## config.mk

```make
export PLATFORM = ihp-sg13g2
export DESIGN_NAME = uart_rx_flat
export DESIGN_NICKNAME = d
export VERILOG_FILES = /design/src/rtl/uart_rx_if.sv /design/src/rtl/uart_rx.sv /design/src/flat_wrapper.sv
export SDC_FILE = /design/constraint.sdc
export NUM_CORES = 1
export LEC_CHECK = 0
export BUFFER_PORTS_ARGS = -buffer_cell sg13g2_buf_2
export CORE_AREA = 35 35 122 147
export DETAILED_ROUTE_END_ITERATION = 10
export DIE_AREA = 0 0 157 182
export PLACE_DENSITY = 0.5
export SETUP_SLACK_MARGIN = 0.5
export SLEW_MARGIN = 25
export SYNTH_ARGS = -nofsm -noshare
export SYNTH_HDL_FRONTEND = slang
export SYNTH_SLANG_ARGS = --single-unit
```

## constraint.sdc

```tcl
create_clock -name rxclk -period 1.5 [get_ports rxclk]
set_input_delay 0.075 -clock rxclk [delete_from_list [all_inputs] [get_ports rxclk]]
set_output_delay 0.075 -clock rxclk [all_outputs]
set_load 0.005 [all_outputs]
```

## src/rtl/uart_rx_if.sv

```systemverilog
// Byte-side bus of the UART receiver: received byte, status flags and unload strobe.
// The receiver drives it through master; the consumer uses slave.
interface uart_rx_if;
    logic [7:0] rxdata;
    logic       rxempty;
    logic       rxframeerr;
    logic       rxoverrun;
    logic       uldrxdata;

    modport master (
        output rxdata,
        output rxempty,
        output rxframeerr,
        output rxoverrun,
        input  uldrxdata
    );

    modport slave (
        input  rxdata,
        input  rxempty,
        input  rxframeerr,
        input  rxoverrun,
        output uldrxdata
    );
endinterface

```

## src/rtl/uart_rx.sv

```systemverilog
// 8N1 serial receiver: oversampled, re-timed line, start/stop checks,
// one-deep holding register with empty, framing-error and overrun flags.
module uart_rx #(
    parameter int OVERSAMPLE = 16
) (
    input  logic     rxclk,
    input  logic     reset,
    input  logic     rxin,
    input  logic     rxenable,
    uart_rx_if.master bus
);
    localparam int SW = $clog2(OVERSAMPLE);
    localparam logic [SW-1:0] HALF = SW'(OVERSAMPLE / 2 - 1);
    localparam logic [SW-1:0] LAST = SW'(OVERSAMPLE - 1);

    typedef enum logic [2:0] {
        IDLE,
        START,
        DATA,
        STOP,
        WAITHI
    } state_t;

    state_t        state;
    logic [SW-1:0] samplecnt;
    logic [2:0]    bitcnt;
    logic [7:0]    shreg;
    logic          rxmeta;
    logic          rxsync;
    logic [7:0]    rxdata;
    logic          rxempty;
    logic          rxframeerr;
    logic          rxoverrun;

    assign bus.rxdata     = rxdata;
    assign bus.rxempty    = rxempty;
    assign bus.rxframeerr = rxframeerr;
    assign bus.rxoverrun  = rxoverrun;

    // Line idles high, so the synchronizer resets to 1 to avoid a false start.
    always_ff @(posedge rxclk or posedge reset) begin
        if (reset) begin
            rxmeta <= 1'b1;
            rxsync <= 1'b1;
        end else begin
            rxmeta <= rxin;
            rxsync <= rxmeta;
        end
    end

    always_ff @(posedge rxclk or posedge reset) begin
        if (reset) begin
            state      <= IDLE;
            samplecnt  <= '0;
            bitcnt     <= '0;
            shreg      <= '0;
            rxdata     <= '0;
            rxempty    <= 1'b1;
            rxframeerr <= 1'b0;
            rxoverrun  <= 1'b0;
        end else begin
            if (bus.uldrxdata) begin
                rxempty    <= 1'b1;
                rxframeerr <= 1'b0;
                rxoverrun  <= 1'b0;
            end
            if (!rxenable) begin
                state     <= IDLE;
                samplecnt <= '0;
                bitcnt    <= '0;
            end else begin
                unique case (state)
                    IDLE: begin
                        samplecnt <= '0;
                        if (!rxsync) state <= START;
                    end
                    START: begin
                        samplecnt <= samplecnt + 1'b1;
                        if (samplecnt == HALF) begin
                            samplecnt <= '0;
                            bitcnt    <= '0;
                            state     <= rxsync ? IDLE : DATA;
                        end
                    end
                    DATA: begin
                        samplecnt <= samplecnt + 1'b1;
                        if (samplecnt == LAST) begin
                            shreg[bitcnt] <= rxsync;
                            bitcnt        <= bitcnt + 1'b1;
                            if (bitcnt == 3'd7) state <= STOP;
                        end
                    end
                    STOP: begin
                        samplecnt <= samplecnt + 1'b1;
                        if (samplecnt == LAST) begin
                            if (rxsync) begin
                                // New byte wins over a same-cycle unload.
                                rxdata  <= shreg;
                                rxempty <= 1'b0;
                                if (!rxempty && !bus.uldrxdata) rxoverrun <= 1'b1;
                                state <= IDLE;
                            end else begin
                                rxframeerr <= 1'b1;
                                state      <= WAITHI;
                            end
                        end
                    end
                    WAITHI: begin
                        samplecnt <= '0;
                        if (rxsync) state <= IDLE;
                    end
                    default: state <= IDLE;
                endcase
            end
        end
    end
endmodule

```

## src/flat_wrapper.sv

```systemverilog
// flat-port wrapper written by rule: the top's interface ports become plain ports
module uart_rx_flat 
#(
    parameter int OVERSAMPLE = 16
)
  (rxclk, reset, rxin, rxenable, bus_rxdata, bus_rxempty, bus_rxframeerr, bus_rxoverrun, bus_uldrxdata);
  uart_rx_if bus_i ();
  input  logic rxclk;
  input  logic reset;
  input  logic rxin;
  input  logic rxenable;
  output wire logic [$bits(bus_i.rxdata)-1:0] bus_rxdata;
  output wire logic [$bits(bus_i.rxempty)-1:0] bus_rxempty;
  output wire logic [$bits(bus_i.rxframeerr)-1:0] bus_rxframeerr;
  output wire logic [$bits(bus_i.rxoverrun)-1:0] bus_rxoverrun;
  input wire logic [$bits(bus_i.uldrxdata)-1:0] bus_uldrxdata;
  assign bus_rxdata = bus_i.rxdata;
  assign bus_rxempty = bus_i.rxempty;
  assign bus_rxframeerr = bus_i.rxframeerr;
  assign bus_rxoverrun = bus_i.rxoverrun;
  assign bus_i.uldrxdata = bus_uldrxdata;
  uart_rx #(.OVERSAMPLE(OVERSAMPLE)) u_core (.rxclk(rxclk), .reset(reset), .rxin(rxin), .rxenable(rxenable), .bus(bus_i));
endmodule
```

==> results of run 1 <==
metal layers:
| layer | track usage | wire length [um] | vias up |
|---|---|---|---|
| Metal2 | 0.0630 | 2680 | 501 |
| Metal5 | 0 | 0 | - |
| Metal3 | 0.0346 | 1920 | 39 |
| Metal4 | 0 | 219 | 0 |
| Metal1 | - | - | 585 |
worst paths after layout:
check,startpoint,endpoint,slack [ps],cells after the start
min in group asynchronous,reset,u_core.bitcnt[1],220,2
min,rxenable,u_core.samplecnt[3],70,2
min reg2reg,u_core.rxmeta,u_core.rxsync,200,0
max in group asynchronous,reset,u_core.samplecnt[2],860,4
max reg2reg,u_core.samplecnt[3],u_core.shreg[6],460,7
max,u_core.samplecnt[3],u_core.shreg[6],460,7
power by group:
group,internal [mW],switching [mW]
Clock,0.221,0.188
Combinational,0.0247,0.0302
Sequential,1.12,0.00568
Total,1.37,0.223
registers in the layout, summed over array words and instances, names as in the netlist:
register,cells
u_core.bus.rxempty,1
u_core.bus.rxframeerr,1
u_core.bus.rxdata,8
u_core.state,3
u_core.bus.rxoverrun,1
u_core.rxsync,1
u_core.samplecnt,4
u_core.bitcnt,3
u_core.shreg,8
u_core.rxmeta,1
what timing repair did:
action	4_1_cts	5_1_grt
hold buffers	2	0
gates resized for setup	17	9
setup endpoints to repair	23	22
pin swaps	6	10
setup buffers	12	12
cloned	0	0
hold endpoints to repair	2	0
worst max-delay path: stages, from the launching register on:
cell,delay [ps]
dfrbpq_2,210
nand4_1,140
buf_4,120
nor4_2,80
buf_2,130
buf_1,80
nand2_2,50
mux2_1,130
kinds of logic after synthesis:
kind of cell | synth area share
xor gates and xnor gates | 0.0224
AOI/OAI and AO/OA | 0.0666
and+or+nand+nor | 0.168
DFF | 0.587
buffers and inverters | 0.0372
muxes | 0.119
area by class of cell:
type,instances,share of cell area
clock buffers,9,0.0406
flip-flops and latches,31,0.476
inverters,9,0.0152
multi-input cells,83,0.319
clock inverters,1,0.00169
repair buffers,51,0.147
Yosys cell counts, drive strengths merged (4+ instances only):
master and instances:
inv 9, nor3 4, a21oi 5, nor4 4, o21ai 7, buf 4, mux2 17, nor2 7
nand2b 6, dfrbpq 31, nor2b 8
metrics by stage:
step           instance area [um2]  utilization  hold WS, ps  worst slack, ps
6_report                      3220        0.350         67.6              457
5_1_grt                       3220        0.350         54.4              377
4_1_cts                       3100        0.337         54.0              467
3_5_place_dp                  2750        0.299          186              249
3_3_place_gp                  2750        0.299          186              276
2_1_floorplan                 2590            -          126              506
==> impl_results.md, run 1 <==
* Global-route wire length before repair at 7.28 mm
* Row cnt at 28
* Clock skew at 2.38 ps
* Total gr overflow at 0
* Final setup violation count at 0
* Final Hold Fails at 0
* RSZ-0062 raised after global routing: yes
* DRT Pass-1 Iters at 4
* Worst skew pair latency at 210 ps
* Gpl congestion at 0.485
* Synth area leaders: dfrbpq_1, mux2_1, nor2b_1
* Largest area contributor in the netlist: dfrbpq_1
* Top FF cell, synth: dfrbpq_1
* Final Max Tran Viols at 0
* Remaining antenna violation count after routing at 0
* Worst IR drop on VDD at 1340 uV
* Status: complete, no violations
* Slew HR at 0.917
* CTS clk-pin slew, worst paths at 40 ps
* DRC viols at 0
* Vias in the first global route at 1124
* Register Area at 0.00153 mm2
* Clock sinks at 31
* Die area at 0.0286 mm2
* Cts bufs inserted at 9
* Initial core utilization at 0.281
* Die Wd at 157 um
* Max clock buf depth at 2
* Tmin final at 1040 ps
* Hold Path Class: input pin to flip-flop
* Avg Vias per Cell at 6.11
* Synthesized Nets at 132
* Max-fanout violation count at 0
* Critical path class: flip-flop to flip-flop
* Fraction of layout cells with a size suffix above 1 at 0.288
* Multi-input gate area at 0.00103 mm2
* Tap Count at 0
* Routed WL per cell at 26.2 um
* Syn-to-layout area delta at 24.5%
* Layout Cells excl Fill at 184
* TritonCTS clock tree: done
* Number of fillers in the final layout at 598
* Count of cell types in the netlist at 26
* Ant diodes at 0
* Most common cell after layout, fill and taps aside: buf_1
* Hpwl dp at 3.42 mm
* Total Neg Setup Slack at 0 ps
* Static Leak at 388 nW
* Buffers added on ports at 15
* Critical path peak fanout at 5
* Routed wire length at 4.82 mm
* Initial antenna violation count at 0
* Synth warn at 1
* Worst Tran Pin Value at 207 ps
* Worst endpoint required time at 1600 ps
* Final Cycle Share at 0.695
* Via count at 1125
* Pwr Total at 1.59 mW
* Nets at 190
* GRT Total Usage at 0.0237
* Seq/Total Area, Yosys at 0.587
* Synth Register Bits at 31
* Clk root buf: buf_4
* Synth Instances at 127
* FMAX at 959 MHz
* H-Tree Depth at 3
* Mean Syn Cell Area at 20.4 um2
* Synth top area share at 0.587
* Initial DRC count at 76
* Die H at 182 um
* Crit start category: flip-flop
* Most frequent cells in the layout: buf_1, dfrbpq_1, buf_2
* Largest net degree at the start of global routing at 9
* Critical Path End Type: flip-flop
* Power Dens Cells at 495 mW/mm2
* CP arrival at 1140 ps
* Core area at 0.00920 mm2
* DP Cell Count at 148
* Ports at 16
* Area of the mapped netlist at 0.00259 mm2
* Max-cap violations at 0
Note: power is estimated with default switching activity, not from simulation.
==> run 2: changes to the inputs <==
--- a/config.mk
+++ b/config.mk
@@ -9,7 +9,7 @@
 export CORE_AREA = 35 35 122 147
 export DETAILED_ROUTE_END_ITERATION = 10
 export DIE_AREA = 0 0 157 182
-export PLACE_DENSITY = 0.5
+export PLACE_DENSITY = 0.52
 export SETUP_SLACK_MARGIN = 0.5
 export SLEW_MARGIN = 25
 export SYNTH_ARGS = -nofsm -noshare
==> constraint.sdc (replaced) <==
create_clock -name rxclk -period 0.9 [get_ports rxclk]
set_input_delay 0.045 -clock rxclk [delete_from_list [all_inputs] [get_ports rxclk]]
set_output_delay 0.045 -clock rxclk [all_outputs]
set_load 0.005 [all_outputs]
==> run 2 against run 1 <==
Compared with the run above: highest routed layer unchanged; utilization up 3.6 points; clock skew up 6.7 ps; combinational power up 84%; critical path type unchanged; critical path depth down 1; sequential power up 66%; the run now ends with negative hold slack, negative setup slack unresolved; count of clock-buffer cells in the layout up 6.
==> impl_results.md, run 2 (synthesis results as in run 1) <==
* Final Hold Fails at 1 (was 0)
* Buffers added on ports at 15 (unchanged)
* H-Tree Depth at 3 (unchanged)
* Most frequent cells in the layout: buf_1, buf_2, dfrbpq_1 (was buf_1, dfrbpq_1, buf_2)
* Critical path class: flip-flop to flip-flop (unchanged)
* Slew HR at 0.907 (was 0.917)
* Clock sinks at 31 (unchanged)
* Via count at 1210 (was 1125)
* R2R Path Start: u_core.samplecnt[3] (unchanged)
* Highest-delay cell along the critical path: dfrbpq_2 (unchanged)
* Routed wire length at 5.27 mm (was 4.82 mm)
* Die H at 182 um (unchanged)
* Gpl congestion at 0.477 (was 0.485)
* Tmin final at 1070 ps (was 1040 ps)
* Static Leak at 368 nW (was 388 nW)
* Hold Path Cell Cnt at 2 (unchanged)
* Vias in the first global route at 1249 (was 1124)
* Final core utilization at 0.386 (was 0.350)
* Core area at 0.00920 mm2 (unchanged)
* Hold path start: bus_uldrxdata (was rxenable)
* Gate power share at 0.036 (was 0.034)
* Failing checks: negative hold slack, negative setup slack
* Largest regs: u_core.bus.rxdata (8), u_core.shreg (8), u_core.samplecnt (4) (unchanged)
* Multi-input gate area at 0.00104 mm2 (was 0.00103 mm2)
* Crit start category: flip-flop (unchanged)
* Slowest cell delay on critical path at 200 ps (was 210 ps)
* Cts bufs inserted at 9 (unchanged)
* Global-route wire length before repair at 8.19 mm (was 7.28 mm)
* Int Pwr at 2.36 mW (was 1.37 mW)
* Nets at 220 (was 190)
* Hold Slack at -38.9 ps (was 67.6 ps)
* Setup WS pre-CTS at -142 ps (was 249 ps)
* Status: complete, but fails checks (was complete, no violations)
* DRC viols at 0 (unchanged)
* Syn-to-layout area delta at 37.2% (was 24.5%)
* Ant diodes at 0 (unchanged)
* Reg2reg setup slack at -170 ps (was 460 ps)
* Worst Tran Pin Value at 233 ps (was 207 ps)
* Initial core utilization at 0.281 (unchanged)
* CTS clk-pin slew, worst paths at 40 ps (about the same)
* Worst setup margin at -172 ps (was 457 ps)
* Worst endpoint required time at 1000 ps (was 1600 ps)
* Hold Path Class: input pin to flip-flop (unchanged)
* Total gr overflow at 0 (unchanged)
* GRT Total Usage at 0.0265 (was 0.0237)
* Final Cycle Share at 1.19 (was 0.695)
* Worst IR drop on VDD at 4840 uV (was 1340 uV)
* Final setup violation count at 26 (was 0)
* RSZ-0062 raised after global routing: yes (unchanged)
* Initial DRC count at 97 (was 76)
* Most common cell after layout, fill and taps aside: buf_1 (unchanged)
* Die area at 0.0286 mm2 (unchanged)
* CP arrival at 1170 ps (was 1140 ps)
* Ports at 16 (unchanged)
* Pwr Total at 2.78 mW (was 1.59 mW)
* WHS Endpoint: u_core.bus.rxoverrun (was u_core.samplecnt[3])
* Clock share of power at 0.287 (was 0.257)
* Fraction of layout cells with a size suffix above 1 at 0.277 (was 0.288)
* Worst skew pair latency at 220 ps (was 210 ps)
* Routed WL per cell at 24.0 um (was 26.2 um)
* Hpwl dp at 3.80 mm (was 3.42 mm)
* Critical Path End Type: flip-flop (unchanged)
* Largest net degree at the start of global routing at 9 (unchanged)
* Remaining antenna violation count after routing at 0 (unchanged)
* Clk root buf: buf_4 (unchanged)
* Die Wd at 157 um (unchanged)
* Number of fillers in the final layout at 600 (was 598)
* Tap Count at 0 (unchanged)
* Max-cap violations at 0 (unchanged)
* Sw power at 0.419 mW (was 0.223 mW)
* Avg Vias per Cell at 5.50 (was 6.11)
* CP Buf/Inv Count at 3 (unchanged)
* Crit-path cells: nand4_1 > buf_1 > nor4_2 > buf_2 > buf_8 > mux2_1 (was nand4_1 > buf_4 > nor4_2 > buf_2 > buf_1 > nand2_2 > mux2_1)
* Initial antenna violation count at 0 (unchanged)
* Final Max Tran Viols at 0 (unchanged)
* Seq pwr share at 0.677 (was 0.709)
* Power Dens Cells at 783 mW/mm2 (was 495 mW/mm2)
* FF-to-FF End: u_core.bus.rxdata[3] (was u_core.shreg[6])
* Clock skew at 9.04 ps (was 2.38 ps)
* Max clock buf depth at 2 (unchanged)
* FMAX at 933 MHz (was 959 MHz)
* Register Area at 0.00153 mm2 (about the same)
* Hold_buf cts at 1 (was 2)
* TritonCTS clock tree: done (unchanged)
* DRT Pass-1 Iters at 4 (unchanged)
* Crit path max-delay family: buffers and inverters (unchanged)
* Row cnt at 28 (unchanged)
* Reg2reg path depth at 6 (was 7)
* Max-fanout violation count at 0 (unchanged)
* Critical path peak fanout at 6 (was 5)
* Switching Share at 0.151 (was 0.140)
[run 2: cell count changes in the layout (fill, tap and decap cells not counted), moves of 2 or more]
cell and delta:
nand2_2 -2, buf_1 +34, buf_4 -2, inv_1 -3, buf_8 +4, inv_2 +2, nand2_1 +2
[run 2: what timing repair did]
action / in CTS / in global routing
pin swaps: 13 / 12
gates resized for setup: 19 / 8
setup buffers: 15 / 8
gates cloned: 0 / 0
hold endpoints to repair: 3 / 2
setup endpoints to repair: 40 / 40
[run 2: per-stage QoR]
stage / instances / cell area [um2] / hold slack, ps / TNS (ps)
finish: 220 / 3550 / -38.9 / -2930
global route: 220 / 3550 / -66.4 / -4460
CTS: 212 / 3450 / -47.2 / -2540
detailed placement: 180 / 3040 / 154 / -2060
global placement: 180 / 3040 / 155 / -2180
floorplan: 127 / 2630 / 95.8 / -883
[run 2: layout make-up]
type,count,area share
flip-flops and latches,31,0.432
repair buffers,81,0.207
clock inverters,1,0.00153
clock buffers,15,0.0491
multi-input cells,83,0.294
inverters,9,0.0164
[run 2: power groups by stage]
stage	registers [mW]	logic (mW)	clock network, mW
floorplan	1.90	0.0499	0
detailed placement	1.90	0.0844	0
finish	1.88	0.101	0.798
global route	1.88	0.110	0.892
CTS	1.88	0.0979	0.826
global placement	1.90	0.0813	0
[run 2: worst max-delay path by stage]
stage                              from                    to  slack [ps]  cells past startpoint
floorplan           u_core.samplecnt[3]       u_core.shreg[5]         -80                      4
global placement        u_core.state[2]  u_core.bus.rxdata[7]        -140                      5
detailed placement      u_core.state[1]       u_core.shreg[1]        -140                      5
CTS                 u_core.samplecnt[3]       u_core.shreg[4]        -140                      5
global route        u_core.samplecnt[3]       u_core.shreg[2]        -230                      5
finish              u_core.samplecnt[3]  u_core.bus.rxdata[3]        -170                      6
[run 2: routing by layer]
layer,vias up,share of wire,track usage,wire (um)
Metal4,0,0.020,0,106
Metal3,22,0.37,0.0377,1970
Metal2,534,0.61,0.0715,3190
Metal1,654,-,-,-
Metal5,-,0,0,0
==> run 3: changes to the inputs <==
--- a/config.mk
+++ b/config.mk
@@ -10,6 +10,7 @@
 export DETAILED_ROUTE_END_ITERATION = 10
 export DIE_AREA = 0 0 157 182
 export PLACE_DENSITY = 0.52
+export REMOVE_ABC_BUFFERS = 1
 export SETUP_SLACK_MARGIN = 0.5
 export SLEW_MARGIN = 25
 export SYNTH_ARGS = -nofsm -noshare
==> run 3 against run 2 <==
Compared with the run above: the flow still finishes with violations (negative hold slack, negative setup slack); combinational power down 6%; via count is 0.58% lower; clock power decreased by 14%; sequential power barely moved; critical path type unchanged; critical endpoint is now u_core.shreg[2]; largest power group unchanged.
==> impl_results.md, run 3 (synthesis results as in run 1) <==
* Hold_buf cts at 1 (unchanged)
* R2R Path Start: u_core.samplecnt[2] (was u_core.samplecnt[3])
* Crit start category: flip-flop (unchanged)
* DRT Pass-1 Iters at 4 (unchanged)
* Final Cycle Share at 1.18 (was 1.19)
* Worst Setup EP: u_core.shreg[2] (was u_core.bus.rxdata[3])
* Max clock buf depth at 2 (unchanged)
* Reg2reg setup slack at -170 ps (about the same)
* Vias in the first global route at 1276 (was 1249)
* Global-route wire length before repair at 8.01 mm (was 8.19 mm)
* Worst skew pair latency at 220 ps (about the same)
* Buffers added on ports at 15 (unchanged)
* Clk root buf: buf_4 (unchanged)
* Nets at 222 (was 220)
* Initial DRC count at 47 (was 97)
* Initial core utilization at 0.281 (unchanged)
* CP arrival at 1170 ps (about the same)
* FF-to-FF End: u_core.shreg[2] (was u_core.bus.rxdata[3])
* Cts bufs inserted at 9 (unchanged)
* Gpl congestion at 0.483 (was 0.477)
* Total Neg Setup Slack at -2620 ps (was -2930 ps)
* Avg Vias per Cell at 5.57 (was 5.50)
* DRC viols at 0 (unchanged)
* Critical path peak fanout at 5 (was 6)
* TritonCTS clock tree: done (unchanged)
* Status: complete, but fails checks (unchanged)
* Static Leak at 372 nW (was 368 nW)
* Critical Path End Type: flip-flop (unchanged)
* H-Tree Depth at 3 (unchanged)
* Tap Count at 0 (unchanged)
* Ant diodes at 0 (unchanged)
* Worst Tran Pin Value at 215 ps (was 233 ps)
* Routed wire length at 5.11 mm (was 5.27 mm)
* Routed WL per cell at 23.7 um (was 24.0 um)
* Row cnt at 28 (unchanged)
* Final setup violation count at 26 (unchanged)
* Largest regs: u_core.bus.rxdata (8), u_core.shreg (8), u_core.samplecnt (4) (unchanged)
* Hold Path Class: input pin to flip-flop (unchanged)
* Total gr overflow at 0 (unchanged)
* Crit-path cells: nand4_1 > buf_1 > nor4_2 > nand3_1 > mux2_1 (was nand4_1 > buf_1 > nor4_2 > buf_2 > buf_8 > mux2_1)
* FMAX at 939 MHz (was 933 MHz)
* Slowest cell delay on critical path at 220 ps (was 200 ps)
* Via count at 1203 (was 1210)
* Worst Setup SP: u_core.samplecnt[2] (was u_core.samplecnt[3])
* Slew HR at 0.914 (was 0.907)
* Max-cap violations at 0 (unchanged)
* Post-Place Cell Area at 0.00300 mm2 (was 0.00304 mm2)
* Failing checks: negative hold slack, negative setup slack (unchanged)
* Power Dens Cells at 769 mW/mm2 (was 783 mW/mm2)
* Highest-delay cell along the critical path: nor4_2 (was dfrbpq_2)
* Core area at 0.00920 mm2 (unchanged)
* Hold Slack at -39.4 ps (was -38.9 ps)
* Highest routed layer: Metal4 (unchanged)
* Cell area after layout at 0.00346 mm2 (was 0.00355 mm2)
* Critical path class: flip-flop to flip-flop (unchanged)
* Fraction of layout cells with a size suffix above 1 at 0.259 (was 0.277)
* Ports at 16 (unchanged)
* CTS clk-pin slew, worst paths at 40 ps (about the same)
* Remaining antenna violation count after routing at 0 (unchanged)
* Reg2reg path depth at 5 (was 6)
* Most common cell after layout, fill and taps aside: buf_1 (unchanged)
* Die H at 182 um (unchanged)
* Clock sinks at 31 (unchanged)
* Largest net degree at the start of global routing at 9 (unchanged)
* RSZ-0062 raised after global routing: yes (unchanged)
* Worst IR drop on VDD at 5260 uV (was 4840 uV)
* GRT Total Usage at 0.0253 (was 0.0265)
* Syn-to-layout area delta at 33.6% (was 37.2%)
* Tmin final at 1070 ps (about the same)
* Max-fanout violation count at 0 (unchanged)
* Die area at 0.0286 mm2 (unchanged)
* Worst setup margin at -165 ps (was -172 ps)
* Hpwl dp at 3.75 mm (was 3.80 mm)
* Clock skew at 7.01 ps (was 9.04 ps)
* Metal3 wire length at 2.03 mm (was 1.97 mm)
* Initial antenna violation count at 0 (unchanged)
* Final Max Tran Viols at 0 (unchanged)
* Die Wd at 157 um (unchanged)
* Worst endpoint required time at 1000 ps (about the same)
* Final Hold Fails at 1 (unchanged)
* WL Metal2 at 2.90 mm (was 3.19 mm)
* DR WL Metal4 at 177 um (was 106 um)
* Most frequent cells in the layout: buf_1, buf_2, dfrbpq_1 (unchanged)
-- run 3: worst min-delay path by stage --
stage                             start              endpoint  cells after the start
after floorplan                    rxin         u_core.rxmeta                      1
after global placement             rxin         u_core.rxmeta                      2
after detailed placement           rxin         u_core.rxmeta                      2
after CTS                 bus_uldrxdata  u_core.bus.rxoverrun                      2
after global routing      bus_uldrxdata  u_core.bus.rxoverrun                      2
final                     bus_uldrxdata  u_core.bus.rxoverrun                      2
-- run 3: cell type report --
cell class	count	area [um2]
sequential	31	1530
timing repair buffer	83	728
multi-input combinational	83	1010
fill	609	5740
clock buffer	9	131
inverter	9	50.8
clock inverter	1	5.44
-- run 3: per-layer routing --
layer,vias to the layer above,GRT usage
Metal4,0,0
Metal1,651,-
Metal2,522,0.0656
Metal5,-,0
Metal3,30,0.0380
-- run 3: where the power goes --
part	total (mW)	internal (mW)	switching, mW
combinational	0.0947	0.0410	0.0537
clock	0.684	0.368	0.315
sequential	1.88	1.87	0.00718
total	2.66	2.28	0.376
-- run 3: through the flow --
| stage | setup slack (ps) | utilization | instances | power, mW |
|---|---|---|---|---|
| after floorplan | -574 | - | 123 | 1.94 |
| after global placement | -166 | 0.326 | 180 | 1.98 |
| after detailed placement | -185 | 0.326 | 180 | 1.98 |
| after CTS | -164 | 0.370 | 211 | 2.68 |
| after global routing | -223 | 0.376 | 216 | 2.74 |
| final | -165 | 0.376 | 216 | 2.66 |
-- run 3: worst max-delay path, delay by kind of cell, from the launching register on --
kind                   cells  cell delay, ps
multiplexers               1             150
buffers and inverters      1             110
flip-flops                 1             190
AND/OR/NAND/NOR            3             500
-- run 3: timing repair --
action                                  in CTS  in global routing
gates resized for setup                     22                  6
setup buffers                               20                  5
cloned                                       0                  0
pin swaps                                   15                  8
endpoints found under the hold margin        2                  1
endpoints found under the setup margin      46                 41
